<file path="src/rtl/aes128_round_sequencer_pkg.sv">
// Shared AES-128 definitions for the round sequencer slice.
//   NR_AES128   : round count for a 128-bit key
//   seq_state_e : sequencer FSM states
//   RCON        : round constants, index 0 belongs to round 1
//   SBOX        : forward S-box, indexed by the input byte
//   get_byte    : byte k of a 128-bit block in FIPS-197 order (byte 0 in [127:120])
package aes_pkg;

  localparam int unsigned NR_AES128 = 10;

  typedef enum logic [1:0] {
    IDLE,
    RUN,
    DONE
  } seq_state_e;

  localparam logic [7:0] RCON [10] = '{
    8'h01, 8'h02, 8'h04, 8'h08, 8'h10, 8'h20, 8'h40, 8'h80, 8'h1b, 8'h36
  };

  localparam logic [7:0] SBOX [256] = '{
    8'h63, 8'h7c, 8'h77, 8'h7b, 8'hf2, 8'h6b, 8'h6f, 8'hc5, 8'h30, 8'h01, 8'h67, 8'h2b, 8'hfe, 8'hd7, 8'hab, 8'h76,
    8'hca, 8'h82, 8'hc9, 8'h7d, 8'hfa, 8'h59, 8'h47, 8'hf0, 8'had, 8'hd4, 8'ha2, 8'haf, 8'h9c, 8'ha4, 8'h72, 8'hc0,
    8'hb7, 8'hfd, 8'h93, 8'h26, 8'h36, 8'h3f, 8'hf7, 8'hcc, 8'h34, 8'ha5, 8'he5, 8'hf1, 8'h71, 8'hd8, 8'h31, 8'h15,
    8'h04, 8'hc7, 8'h23, 8'hc3, 8'h18, 8'h96, 8'h05, 8'h9a, 8'h07, 8'h12, 8'h80, 8'he2, 8'heb, 8'h27, 8'hb2, 8'h75,
    8'h09, 8'h83, 8'h2c, 8'h1a, 8'h1b, 8'h6e, 8'h5a, 8'ha0, 8'h52, 8'h3b, 8'hd6, 8'hb3, 8'h29, 8'he3, 8'h2f, 8'h84,
    8'h53, 8'hd1, 8'h00, 8'hed, 8'h20, 8'hfc, 8'hb1, 8'h5b, 8'h6a, 8'hcb, 8'hbe, 8'h39, 8'h4a, 8'h4c, 8'h58, 8'hcf,
    8'hd0, 8'hef, 8'haa, 8'hfb, 8'h43, 8'h4d, 8'h33, 8'h85, 8'h45, 8'hf9, 8'h02, 8'h7f, 8'h50, 8'h3c, 8'h9f, 8'ha8,
    8'h51, 8'ha3, 8'h40, 8'h8f, 8'h92, 8'h9d, 8'h38, 8'hf5, 8'hbc, 8'hb6, 8'hda, 8'h21, 8'h10, 8'hff, 8'hf3, 8'hd2,
    8'hcd, 8'h0c, 8'h13, 8'hec, 8'h5f, 8'h97, 8'h44, 8'h17, 8'hc4, 8'ha7, 8'h7e, 8'h3d, 8'h64, 8'h5d, 8'h19, 8'h73,
    8'h60, 8'h81, 8'h4f, 8'hdc, 8'h22, 8'h2a, 8'h90, 8'h88, 8'h46, 8'hee, 8'hb8, 8'h14, 8'hde, 8'h5e, 8'h0b, 8'hdb,
    8'he0, 8'h32, 8'h3a, 8'h0a, 8'h49, 8'h06, 8'h24, 8'h5c, 8'hc2, 8'hd3, 8'hac, 8'h62, 8'h91, 8'h95, 8'he4, 8'h79,
    8'he7, 8'hc8, 8'h37, 8'h6d, 8'h8d, 8'hd5, 8'h4e, 8'ha9, 8'h6c, 8'h56, 8'hf4, 8'hea, 8'h65, 8'h7a, 8'hae, 8'h08,
    8'hba, 8'h78, 8'h25, 8'h2e, 8'h1c, 8'ha6, 8'hb4, 8'hc6, 8'he8, 8'hdd, 8'h74, 8'h1f, 8'h4b, 8'hbd, 8'h8b, 8'h8a,
    8'h70, 8'h3e, 8'hb5, 8'h66, 8'h48, 8'h03, 8'hf6, 8'h0e, 8'h61, 8'h35, 8'h57, 8'hb9, 8'h86, 8'hc1, 8'h1d, 8'h9e,
    8'he1, 8'hf8, 8'h98, 8'h11, 8'h69, 8'hd9, 8'h8e, 8'h94, 8'h9b, 8'h1e, 8'h87, 8'he9, 8'hce, 8'h55, 8'h28, 8'hdf,
    8'h8c, 8'ha1, 8'h89, 8'h0d, 8'hbf, 8'he6, 8'h42, 8'h68, 8'h41, 8'h99, 8'h2d, 8'h0f, 8'hb0, 8'h54, 8'hbb, 8'h16
  };

  function automatic logic [7:0] get_byte(input logic [127:0] blk, input int unsigned k);
    return blk[127 - 8*k -: 8];
  endfunction

endpackage

</file>
<file path="src/rtl/aes128_round_sequencer_if.sv">
// Job handshake between the cipher wrapper and the round sequencer.
//   in_valid/in_ready   : plaintext+key offer, accepted when both high
//   plaintext, key      : 128-bit job inputs, FIPS-197 byte order
//   out_valid/out_ready : ciphertext hand-off, completed when both high
//   ciphertext          : 128-bit result, FIPS-197 byte order
// master = cipher wrapper side, slave = sequencer side.
interface aes128_round_sequencer_if;

  logic         in_valid;
  logic         in_ready;
  logic [127:0] plaintext;
  logic [127:0] key;
  logic         out_valid;
  logic         out_ready;
  logic [127:0] ciphertext;

  modport master (
    output in_valid, plaintext, key, out_ready,
    input  in_ready, out_valid, ciphertext
  );

  modport slave (
    input  in_valid, plaintext, key, out_ready,
    output in_ready, out_valid, ciphertext
  );

endinterface

</file>
<file path="src/rtl/aes128_round_sequencer_key_step.sv">
// One step of the AES-128 on-the-fly key schedule (combinational).
//   rk      : current round key (w0 = rk[127:96])
//   rcon    : round constant for the key being produced
//   rk_next : following round key
module aes128_key_step
  import aes_pkg::*;
(
  input  logic [127:0] rk,
  input  logic [7:0]   rcon,
  output logic [127:0] rk_next
);

  logic [31:0] w0, w1, w2, w3;
  logic [31:0] t;
  logic [31:0] n0, n1, n2, n3;

  always_comb begin
    w0 = rk[127:96];
    w1 = rk[95:64];
    w2 = rk[63:32];
    w3 = rk[31:0];
    // w3 holds bytes 12..15; RotWord moves byte 13 to the front, rcon lands on that byte
    t  = {SBOX[get_byte(rk, 13)] ^ rcon,
          SBOX[get_byte(rk, 14)],
          SBOX[get_byte(rk, 15)],
          SBOX[get_byte(rk, 12)]};
    n0 = w0 ^ t;
    n1 = w1 ^ n0;
    n2 = w2 ^ n1;
    n3 = w3 ^ n2;
    rk_next = {n0, n1, n2, n3};
  end

endmodule

</file>
<file path="src/rtl/aes128_round_sequencer.sv">
// Iterative AES-128 encryption controller. Owns the cipher state, the
// on-the-fly key schedule and the round counter; one external round
// datapath is reused for all ten rounds.
//   clk, rst_n : clock, synchronous active-low reset
//   job        : slave side of the plaintext/key in, ciphertext out handshake
//   busy       : high while a job is in RUN or DONE
//   dp_state   : state fed to the round datapath (0 outside RUN)
//   dp_key     : round key for the current round (0 outside RUN)
//   dp_last    : final round, datapath skips MixColumns
//   dp_result  : round datapath output
//   round_idx  : current round 1..NR, 0 outside RUN
module aes128_round_sequencer
  import aes_pkg::*;
#(
  parameter int unsigned NR = NR_AES128
) (
  input  logic                       clk,
  input  logic                       rst_n,
  aes128_round_sequencer_if.slave    job,
  output logic                       busy,
  output logic [127:0]               dp_state,
  output logic [127:0]               dp_key,
  output logic                       dp_last,
  input  logic [127:0]               dp_result,
  output logic [3:0]                 round_idx
);

  if (NR != NR_AES128) begin : g_bad_nr
    $fatal(1, "aes128_round_sequencer: only NR=10 (AES-128) is supported");
  end

  seq_state_e   fsm_q;
  logic [127:0] state_q;
  logic [127:0] rk_q;
  logic [127:0] ct_q;
  logic [3:0]   rnd_q;
  logic         in_ready_q;
  logic         out_valid_q;
  logic         busy_q;
  logic         dp_last_q;

  logic         run;
  logic [3:0]   rcon_idx;
  logic [7:0]   rcon_cur;
  logic [127:0] rk_next;

  // rnd_q runs 1..NR in RUN; RCON[0] belongs to round 1
  always_comb begin
    run      = (fsm_q == RUN);
    rcon_idx = rnd_q - 4'd1;
    rcon_cur = '0;
    if (run && (rcon_idx < 4'(NR))) begin
      rcon_cur = RCON[rcon_idx];
    end
  end

  aes128_key_step u_key_step (
    .rk      (rk_q),
    .rcon    (rcon_cur),
    .rk_next (rk_next)
  );

  always_ff @(posedge clk) begin
    if (!rst_n) begin
      fsm_q       <= IDLE;
      state_q     <= '0;
      rk_q        <= '0;
      ct_q        <= '0;
      rnd_q       <= '0;
      in_ready_q  <= 1'b1;
      out_valid_q <= 1'b0;
      busy_q      <= 1'b0;
      dp_last_q   <= 1'b0;
    end else begin
      case (fsm_q)
        IDLE: begin
          if (job.in_valid && in_ready_q) begin
            // initial AddRoundKey is folded into the accept
            state_q    <= job.plaintext ^ job.key;
            rk_q       <= job.key;
            rnd_q      <= 4'd1;
            fsm_q      <= RUN;
            in_ready_q <= 1'b0;
            busy_q     <= 1'b1;
            dp_last_q  <= 1'b0;
          end
        end
        RUN: begin
          state_q <= dp_result;
          rk_q    <= rk_next;
          if (rnd_q == 4'(NR)) begin
            ct_q        <= dp_result;
            rnd_q       <= '0;
            fsm_q       <= DONE;
            out_valid_q <= 1'b1;
            dp_last_q   <= 1'b0;
          end else begin
            rnd_q     <= rnd_q + 4'd1;
            // registered so it is high exactly while rnd_q == NR
            dp_last_q <= ((rnd_q + 4'd1) == 4'(NR));
          end
        end
        DONE: begin
          if (job.out_ready) begin
            fsm_q       <= IDLE;
            out_valid_q <= 1'b0;
            busy_q      <= 1'b0;
            in_ready_q  <= 1'b1;
          end
        end
        default: begin
          fsm_q <= IDLE;
        end
      endcase
    end
  end

  assign job.in_ready   = in_ready_q;
  assign job.out_valid  = out_valid_q;
  assign job.ciphertext = ct_q;

  assign busy      = busy_q;
  assign dp_last   = dp_last_q;
  assign round_idx = rnd_q;
  assign dp_state  = run ? state_q : '0;
  assign dp_key    = run ? rk_next : '0;

endmodule

</file>
<file path="src/flat_wrapper.sv">
// flat-port wrapper written by rule: the top's interface ports become plain ports
module aes128_round_sequencer_flat import aes_pkg::*;
#(
  parameter int unsigned NR = NR_AES128
)
  (clk, rst_n, busy, dp_state, dp_key, dp_last, dp_result, round_idx, job_in_valid, job_plaintext, job_key, job_out_ready, job_in_ready, job_out_valid, job_ciphertext);
  aes128_round_sequencer_if job_i ();
  input  logic clk;
  input  logic rst_n;
  output logic busy;
  output logic [127:0] dp_state;
  output logic [127:0] dp_key;
  output logic dp_last;
  input  logic [127:0] dp_result;
  output logic [3:0] round_idx;
  input wire logic [$bits(job_i.in_valid)-1:0] job_in_valid;
  input wire logic [$bits(job_i.plaintext)-1:0] job_plaintext;
  input wire logic [$bits(job_i.key)-1:0] job_key;
  input wire logic [$bits(job_i.out_ready)-1:0] job_out_ready;
  output wire logic [$bits(job_i.in_ready)-1:0] job_in_ready;
  output wire logic [$bits(job_i.out_valid)-1:0] job_out_valid;
  output wire logic [$bits(job_i.ciphertext)-1:0] job_ciphertext;
  assign job_i.in_valid = job_in_valid;
  assign job_i.plaintext = job_plaintext;
  assign job_i.key = job_key;
  assign job_i.out_ready = job_out_ready;
  assign job_in_ready = job_i.in_ready;
  assign job_out_valid = job_i.out_valid;
  assign job_ciphertext = job_i.ciphertext;
  aes128_round_sequencer #(.NR(NR)) u_core (.clk(clk), .rst_n(rst_n), .job(job_i), .busy(busy), .dp_state(dp_state), .dp_key(dp_key), .dp_last(dp_last), .dp_result(dp_result), .round_idx(round_idx));
endmodule
</file>
<file path="config.mk">
export PLATFORM = ihp-sg13g2
export DESIGN_NAME = aes128_round_sequencer_flat
export DESIGN_NICKNAME = d
export VERILOG_FILES = /design/src/rtl/aes128_round_sequencer_pkg.sv /design/src/rtl/aes128_round_sequencer_if.sv /design/src/rtl/aes128_round_sequencer_key_step.sv /design/src/rtl/aes128_round_sequencer.sv /design/src/flat_wrapper.sv
export SDC_FILE = /design/constraint.sdc
export NUM_CORES = 2
export LEC_CHECK = 0
export BUFFER_PORTS_ARGS = -buffer_cell sg13g2_buf_2
export CAP_MARGIN = 20
export CORE_AREA = 18 18 351 354
export DETAILED_ROUTE_END_ITERATION = 6
export DIE_AREA = 0 0 369 372
export PLACE_DENSITY = 0.95
export SYNTH_ARGS = -nofsm -noshare
export SYNTH_HDL_FRONTEND = slang
export SYNTH_HIERARCHICAL = 1
export SYNTH_SLANG_ARGS = --single-unit
export TNS_END_PERCENT = 5
</file>
<file path="constraint.sdc">
create_clock -name clk -period 4.6 [get_ports clk]
set_input_delay 0 -clock clk [delete_from_list [all_inputs] [get_ports clk]]
set_output_delay 0 -clock clk [all_outputs]
set_load 0.02 [all_outputs]
</file>
-- Word-level counts from Yosys, hierarchy flattened
Memory sizes are Yosys's and may differ from the RTL's.
Index checks and enable logic that the tools add are counted.
- $add $sub $neg: 2
- magnitude comparators: 6
- equal/unequal tests: 7
- muxes and demuxes: 34
- bitwise logic cells: 11
- reductions and logical operators: 11
- operators by type and width (kind ; number):
    2-to-1 mux 128 bit ; 4
    one-hot mux 128 bit (2 select lines) ; 2
    XOR 128 bit ; 1
    XOR 32 bit ; 4
    2-to-1 mux 8 bit ; 11
    >= comparator 9 bit (second input constant) ; 4
    NOT 8 -> 9 bit ; 4
    AND reduction 3 bit ; 3
    equality test 4 bit (second input constant) ; 2
    2-to-1 mux 4 bit ; 2
    one-hot mux 1 bit (2 select lines) ; 4
    one-hot mux 4 bit (2 select lines) ; 1
    XOR 8 bit ; 1
    2-to-1 mux 1 bit ; 6
    2-to-1 mux 2 bit ; 3
    one-hot mux 2 bit (3 select lines) ; 1
    nonzero test 2 bit ; 3
    >= comparator 5 bit (second input constant) ; 1
    NOT 4 -> 5 bit ; 1
    adder 4 x 1 -> 4 bit (second input constant) ; 1
    less-than comparator 4 bit (second input constant) ; 1
    inequality test 2 bit (second input constant) ; 2
    AND reduction 2 bit ; 2
    subtractor 4 x 1 -> 4 bit (second input constant) ; 1
    5 further kinds ; 6
- register bits: 394
- bits in read-only memories: 8320
- input port bits: 388
- output and inout port bits: 392
- logic and storage cells: 85
- memories: 5
- memories (name ; words ; bits a word ; read ports ; clocked after Yosys merged registers in ; write ports ; RTL line ; RTL):
    (name not given) ; 256 ; 8 ; 1 ; 0 ; 0 ; aes128_round_sequencer_key_step.sv:26 ; SBOX[get_byte(rk, 12)]};
    (name not given) ; 256 ; 8 ; 1 ; 0 ; 0 ; aes128_round_sequencer_key_step.sv:25 ; SBOX[get_byte(rk, 15)],
    (name not given) ; 256 ; 8 ; 1 ; 0 ; 0 ; aes128_round_sequencer_key_step.sv:24 ; SBOX[get_byte(rk, 14)],
    (name not given) ; 256 ; 8 ; 1 ; 0 ; 0 ; aes128_round_sequencer_key_step.sv:23 ; t = {SBOX[get_byte(rk, 13)] ^ rcon,
    (name not given) ; 16 ; 8 ; 1 ; 0 ; 0 ; aes128_round_sequencer.sv:53 ; rcon_cur = RCON[rcon_idx];

-- Depth between registers and ports, before layout
- depth in word-level cells: 12
- depth in mapped cells: 18
- depth with buffers taken out: 12

-- Modules after synthesis
Netlist, hierarchy kept.
- modules (own cells, without submodules) (module ; times used ; cells an instance ; area each (µm²) ; seq. area each (µm²)):
    aes128_round_sequencer ; 1 ; 2402 ; 40886.9 ; 19301.6
    aes128_key_step ; 1 ; 2784 ; 29420.5 ; 0.0

-- Worst setup path before layout
Ideal clock, no wire load.
- path kind: register to register
- from: register u_core.rk_q[16]
- to: register u_core.rk_q[26]
- library setup time: 126 ps
- arrival time: 1814 ps
- required time: 4474 ps
- slack: 2660 ps
- cell stages (with the launch flop): 16
- path buffers: 3
- period minus slack after synthesis: 1940 ps
- cell sequence: dfrbpq_1 -> buf_8 -> buf_16 -> or2_1 -> buf_4 -> nand2_1 -> a221oi_1 -> nor4_2 -> or3_1 -> a221oi_1 -> xor2_1 -> xor2_1 -> xnor2_1 -> and2_1 -> o21ai_1 -> a21oi_1
- longest elaborated chain between the ends: 10
- ends and longest elaborated chain (item ; RTL line ; RTL):
    start: declaration ; aes128_round_sequencer.sv:34 ; logic [127:0] rk_q;
    start signal: assignment ; aes128_round_sequencer.sv:80 ; rk_q <= job.key;
    start signal: assignment ; aes128_round_sequencer.sv:90 ; rk_q <= rk_next;
    NOT 8 -> 9 bit (implied by the code) ; aes128_round_sequencer_key_step.sv:23 ;
    memory read (256 x 8 bit) ; -- ;
    2-to-1 mux 8 bit (implied by the code) (2 in series) ; aes128_round_sequencer_key_step.sv:23 ;
    XOR 8 bit ; aes128_round_sequencer_key_step.sv:23 ;
    XOR 32 bit ; aes128_round_sequencer_key_step.sv:27 ; n0 = w0 ^ t;
    via u_core.rk_next[122] ; aes128_round_sequencer.sv:45 ; logic [127:0] rk_next;
    XOR 32 bit ; aes128_round_sequencer_key_step.sv:28 ; n1 = w1 ^ n0;
    via u_core.rk_next[90] ; aes128_round_sequencer.sv:45 ;
    XOR 32 bit ; aes128_round_sequencer_key_step.sv:29 ; n2 = w2 ^ n1;
    via u_core.rk_next[58] ; aes128_round_sequencer.sv:45 ;
    XOR 32 bit ; aes128_round_sequencer_key_step.sv:30 ; n3 = w3 ^ n2;
    via u_core.rk_next[26] ; aes128_round_sequencer.sv:45 ;
    one-hot mux 128 bit (2 select lines) ; aes128_round_sequencer.sv:75 ; case (fsm_q)
The timed path passes the listed nets, and every way through them passes these cells. The select of a mux whose other input is x is not followed.
A chain may end at the register's enable or synchronous reset.

-- Worst setup path after layout
- from: register u_core.rk_q[11]
- to: output dp_key[55]
- longest elaborated chain between the ends: 8
- ends and longest elaborated chain (item ; RTL line ; RTL):
    NOT 8 -> 9 bit (implied by the code) ; aes128_round_sequencer_key_step.sv:24 ;
    memory read (256 x 8 bit) ; -- ;
    2-to-1 mux 8 bit (implied by the code) (2 in series) ; aes128_round_sequencer_key_step.sv:24 ;
    XOR 32 bit ; aes128_round_sequencer_key_step.sv:27 ;
    via u_core.rk_next[119] ; aes128_round_sequencer.sv:45 ;
    XOR 32 bit ; aes128_round_sequencer_key_step.sv:28 ;
    via u_core.rk_next[87] ; aes128_round_sequencer.sv:45 ;
    XOR 32 bit ; aes128_round_sequencer_key_step.sv:29 ;
    via u_core.rk_next[55] ; aes128_round_sequencer.sv:45 ;
    2-to-1 mux 128 bit ; aes128_round_sequencer.sv:126 ; assign dp_key = run ? rk_next : '0;
    end: declaration ; flat_wrapper.sv:12 ; output logic [127:0] dp_key;
The timed path passes the listed nets, and every way through them passes these cells. The select of a mux whose other input is x is not followed.

==> metrics <==
I/O Buffers 779; failing checks DRC; residual DRC count 296; switching part of the total power 0.363; number of cells produced by synthesis 5186; Cell Rows 88; global placement routability congestion 0.760; maximum number of pins on one net before global-route repair 9; distinct cell type count after synthesis 41; antenna viol nets, final 0; CTS Root Cell buf_16; Final Skew 0.0298 ns; via count 56800; Layout Nets 7118; Clock Sink Count 394; total negative slack 0 ns; number of hold-slack violations in the final timing report 0; Metal4 wire length 91300 microns; unrepaired setup endpoints after global routing no; cell types occupying the most area after synthesis dfrbpq_1 (27%), o21ai_1 (8.0%), a21oi_1 (7.2%); tightest slew margin relative to the limit 0.660; height of the chip 372 microns; post-detailed-routing wire length 326000 microns; number of global-route vias before repair 49700; layout cell share with drive strength beyond 1 0.170; initial antenna violation count 0; Max-cap violations 0; initial core utilization 0.635; final routed wire length divided by cell count 48.4 microns; data arrival time of the critical path 3.71 ns; post-CTS repair timing setup buffer count 0; final design area excluding fillers 0.0826 sq mm; Setup crit end kind output pin; Cell Area, Synth 0.0703 sq mm; combinational share of power 0.373; type of element launching the critical path flip-flop; total track usage 0.282; Crit-path slowest cell xor2_1; worst endpoint required time 4.60 ns; dominant cell type by area after synthesis dfrbpq_1; biggest fanout along the worst timing path 8; Vias per Instance 8.44; sequential-to-total area share from yosys stat 0.275; Fmax 270 MHz; clock period minus final worst setup slack 3.71 ns; DP Wirelength 205000 microns; Pins Over Slew Limit 0; path type of the worst setup path reg -> out; Leak 2470 nW; total setup violations reported at the end of the flow 0; placeable core area 0.111 sq mm; Pre-Repair DR Iteration Count 7; top cell type's share of synthesized area 0.275; Yosys warnings 5; switching component of the power 4.96 mW; commonest register cell after synthesis dfrbpq_1; total clock buffers created by CTS 59; longest individual stage delay on the worst path 0.39 ns; die extent in x 369 microns; register share of total power 0.376; total number of tap cells 0; Iteration-0 DRC Markers 11900; design internal power 8.70 mW; worst ir drop on vdd 0.00529 V; mean instance size in the synthesized netlist 13.6 sq um; clock tree from TritonCTS done; Metal3 wire length 113000 microns; H-tree Lvls 3; top-level I/O count 780; number of resized instances in the post-cts repair step 0; Hold Crit Class in -> reg; Clock Tree Buf Depth 3; CP cell instances buf_1, buf_1, buf_1, buf_1, buf_1, buf_1, a22oi_1, a221oi_1, nor4_1, a21oi_1, xor2_1, xor2_1, xor2_1, and2_1, buf_2; minimum hold slack 0.0163 ns; global-route wire length before repair 432000 microns; Final period util 0.806; post-synthesis sequential element count 394; clock-pin slew on the worst setup and hold paths 0.03 ns; cell seen most often among critical-path stages buf_1; antenna diode instance count 0; status finished with violations; Post-DP Area 0.0755 sq mm; Metal2 layer wirelength in the final routing 105000 microns; pins over their fanout limit 0; Syn-to-layout area delta 17.5%; insertion delay of the later-clocked pin in the worst-skew pair 0.34 ns; Die Outline Area 0.137 sq mm; Congestion Overflow GR 0; Worst Tran Pin Value 0.852 ns; Clk network pwr share 0.251; pwr dens 165 mW/mm^2
[worst max-delay path, delay by kind of cell, from the launching register on]
kind / cells / cell delay (ns)
buffers and inverters: 7 / 1.35
xor gates and xnor gates: 3 / 0.94
DFF: 1 / 0.23
and+or+nand+nor: 2 / 0.32
AOI/OAI and AO/OA: 3 / 0.49
[area by class of cell]
| class | count | area, sq um |
|---|---|---|
| inverters | 52 | 321 |
| fillers | 4288 | 28000 |
| clock buffers | 66 | 2990 |
| multi-input cells | 4095 | 40900 |
| tie cells | 394 | 2860 |
| repair buffers | 1734 | 16300 |
| flip-flops and latches | 394 | 19300 |
[path summary, 6_finish.rpt]
kind / cells after the start / from / to / slack, ns
setup reg to reg: 15 / u_core/rk_q[18] / u_core/rk_q[25] / 0.98
hold / removal: 4 / job_key[11] / u_core/rk_q[11] / 0.02
hold reg to reg: 2 / u_core/state_q[102] / u_core/state_q[102] / 0.30
setup / recovery: 15 / u_core/rk_q[11] / dp_key[55] / 0.89
[flip-flops by register name, indices dropped and copies added (netlist names)]
signal                 flops
u_core/dp_last             1
u_core/job.in_ready        1
u_core/busy                1
u_core/job.ciphertext    128
u_core/job.out_valid       1
u_core/round_idx           4
u_core/rk_q              128
u_core/fsm_q               2
u_core/state_q           128
[per-layer routing]
layer   GRT usage  up-vias  part of all wire
Metal5     0.0218        -             0.053
Metal4      0.189     2453              0.28
Metal2      0.587    24500              0.32
Metal1          -    20800                 -
Metal3      0.373     9114              0.35
[cells in the final DEF (no fill, tap or decap), drive strengths merged]
cell type,count
a221oi,145
nand4,29
mux4,4
a21oi,685
or3,13
o21ai,619
or2,45
and3,10
dfrbpq,394
and4,4
nand2,547
nand2b,230
buf,1546
tiehi,394
nor2b,99
and2,443
xor2,120
nor2,311
mux2,38
nor4,34
nand3,144
dlygate4sd3,254
inv,52
a22oi,208
nand3b,13
a21o,77
xnor2,205
nor3,65
or4,7
[through the flow]
stage / total power [mW] / cells / utilization / worst slack, ns
after floorplan: 8.27 / 5579 / - / 2.66
after global placement: 9.33 / 6415 / 0.682 / 1.54
after detailed placement: 9.45 / 6415 / 0.682 / 1.45
after CTS: 12.9 / 6734 / 0.747 / 1.20
after global routing: 13.8 / 6735 / 0.747 / 0.899
final: 13.7 / 6735 / 0.747 / 0.894
[synthesized netlist by cell type, types with 63 or more instances]
cell type and instances:
a221oi_1 145, a22oi_1 208, buf_1 143, a21oi_2 129
dfrbpq_1 394, nand3_1 144, nand2b_1 223, and2_1 443
xor2_1 120, nand2_1 431, o21ai_1 619, xnor2_1 205
a21oi_1 556, buf_2 162, nor2b_1 92, nor3_1 63
a21o_1 77, nor2_1 293, nand2_2 116, buf_8 128
buf_4 171
[power groups by stage]
stage                     combinational, mW  sequential, mW  clock (mW)
after floorplan                        3.21            5.06           0
final                                  5.10            5.14        3.43
after global placement                 4.22            5.11           0
after CTS                              4.58            5.09        3.24
after global routing                   5.16            5.14        3.47
after detailed placement               4.33            5.12           0
[cells by family after synthesis]
group           synth area share
other cells             0.000103
buf+inv                    0.144
flops                      0.275
simple gates               0.248
compound gates             0.254
mux                       0.0120
xor+xnor                  0.0671
[repair_timing]
action,in CTS,in global routing
hold buffers,253,1
endpoints found under the setup margin,0,0
endpoints found under the hold margin,274,1
(Power assumes the default switching activity.)
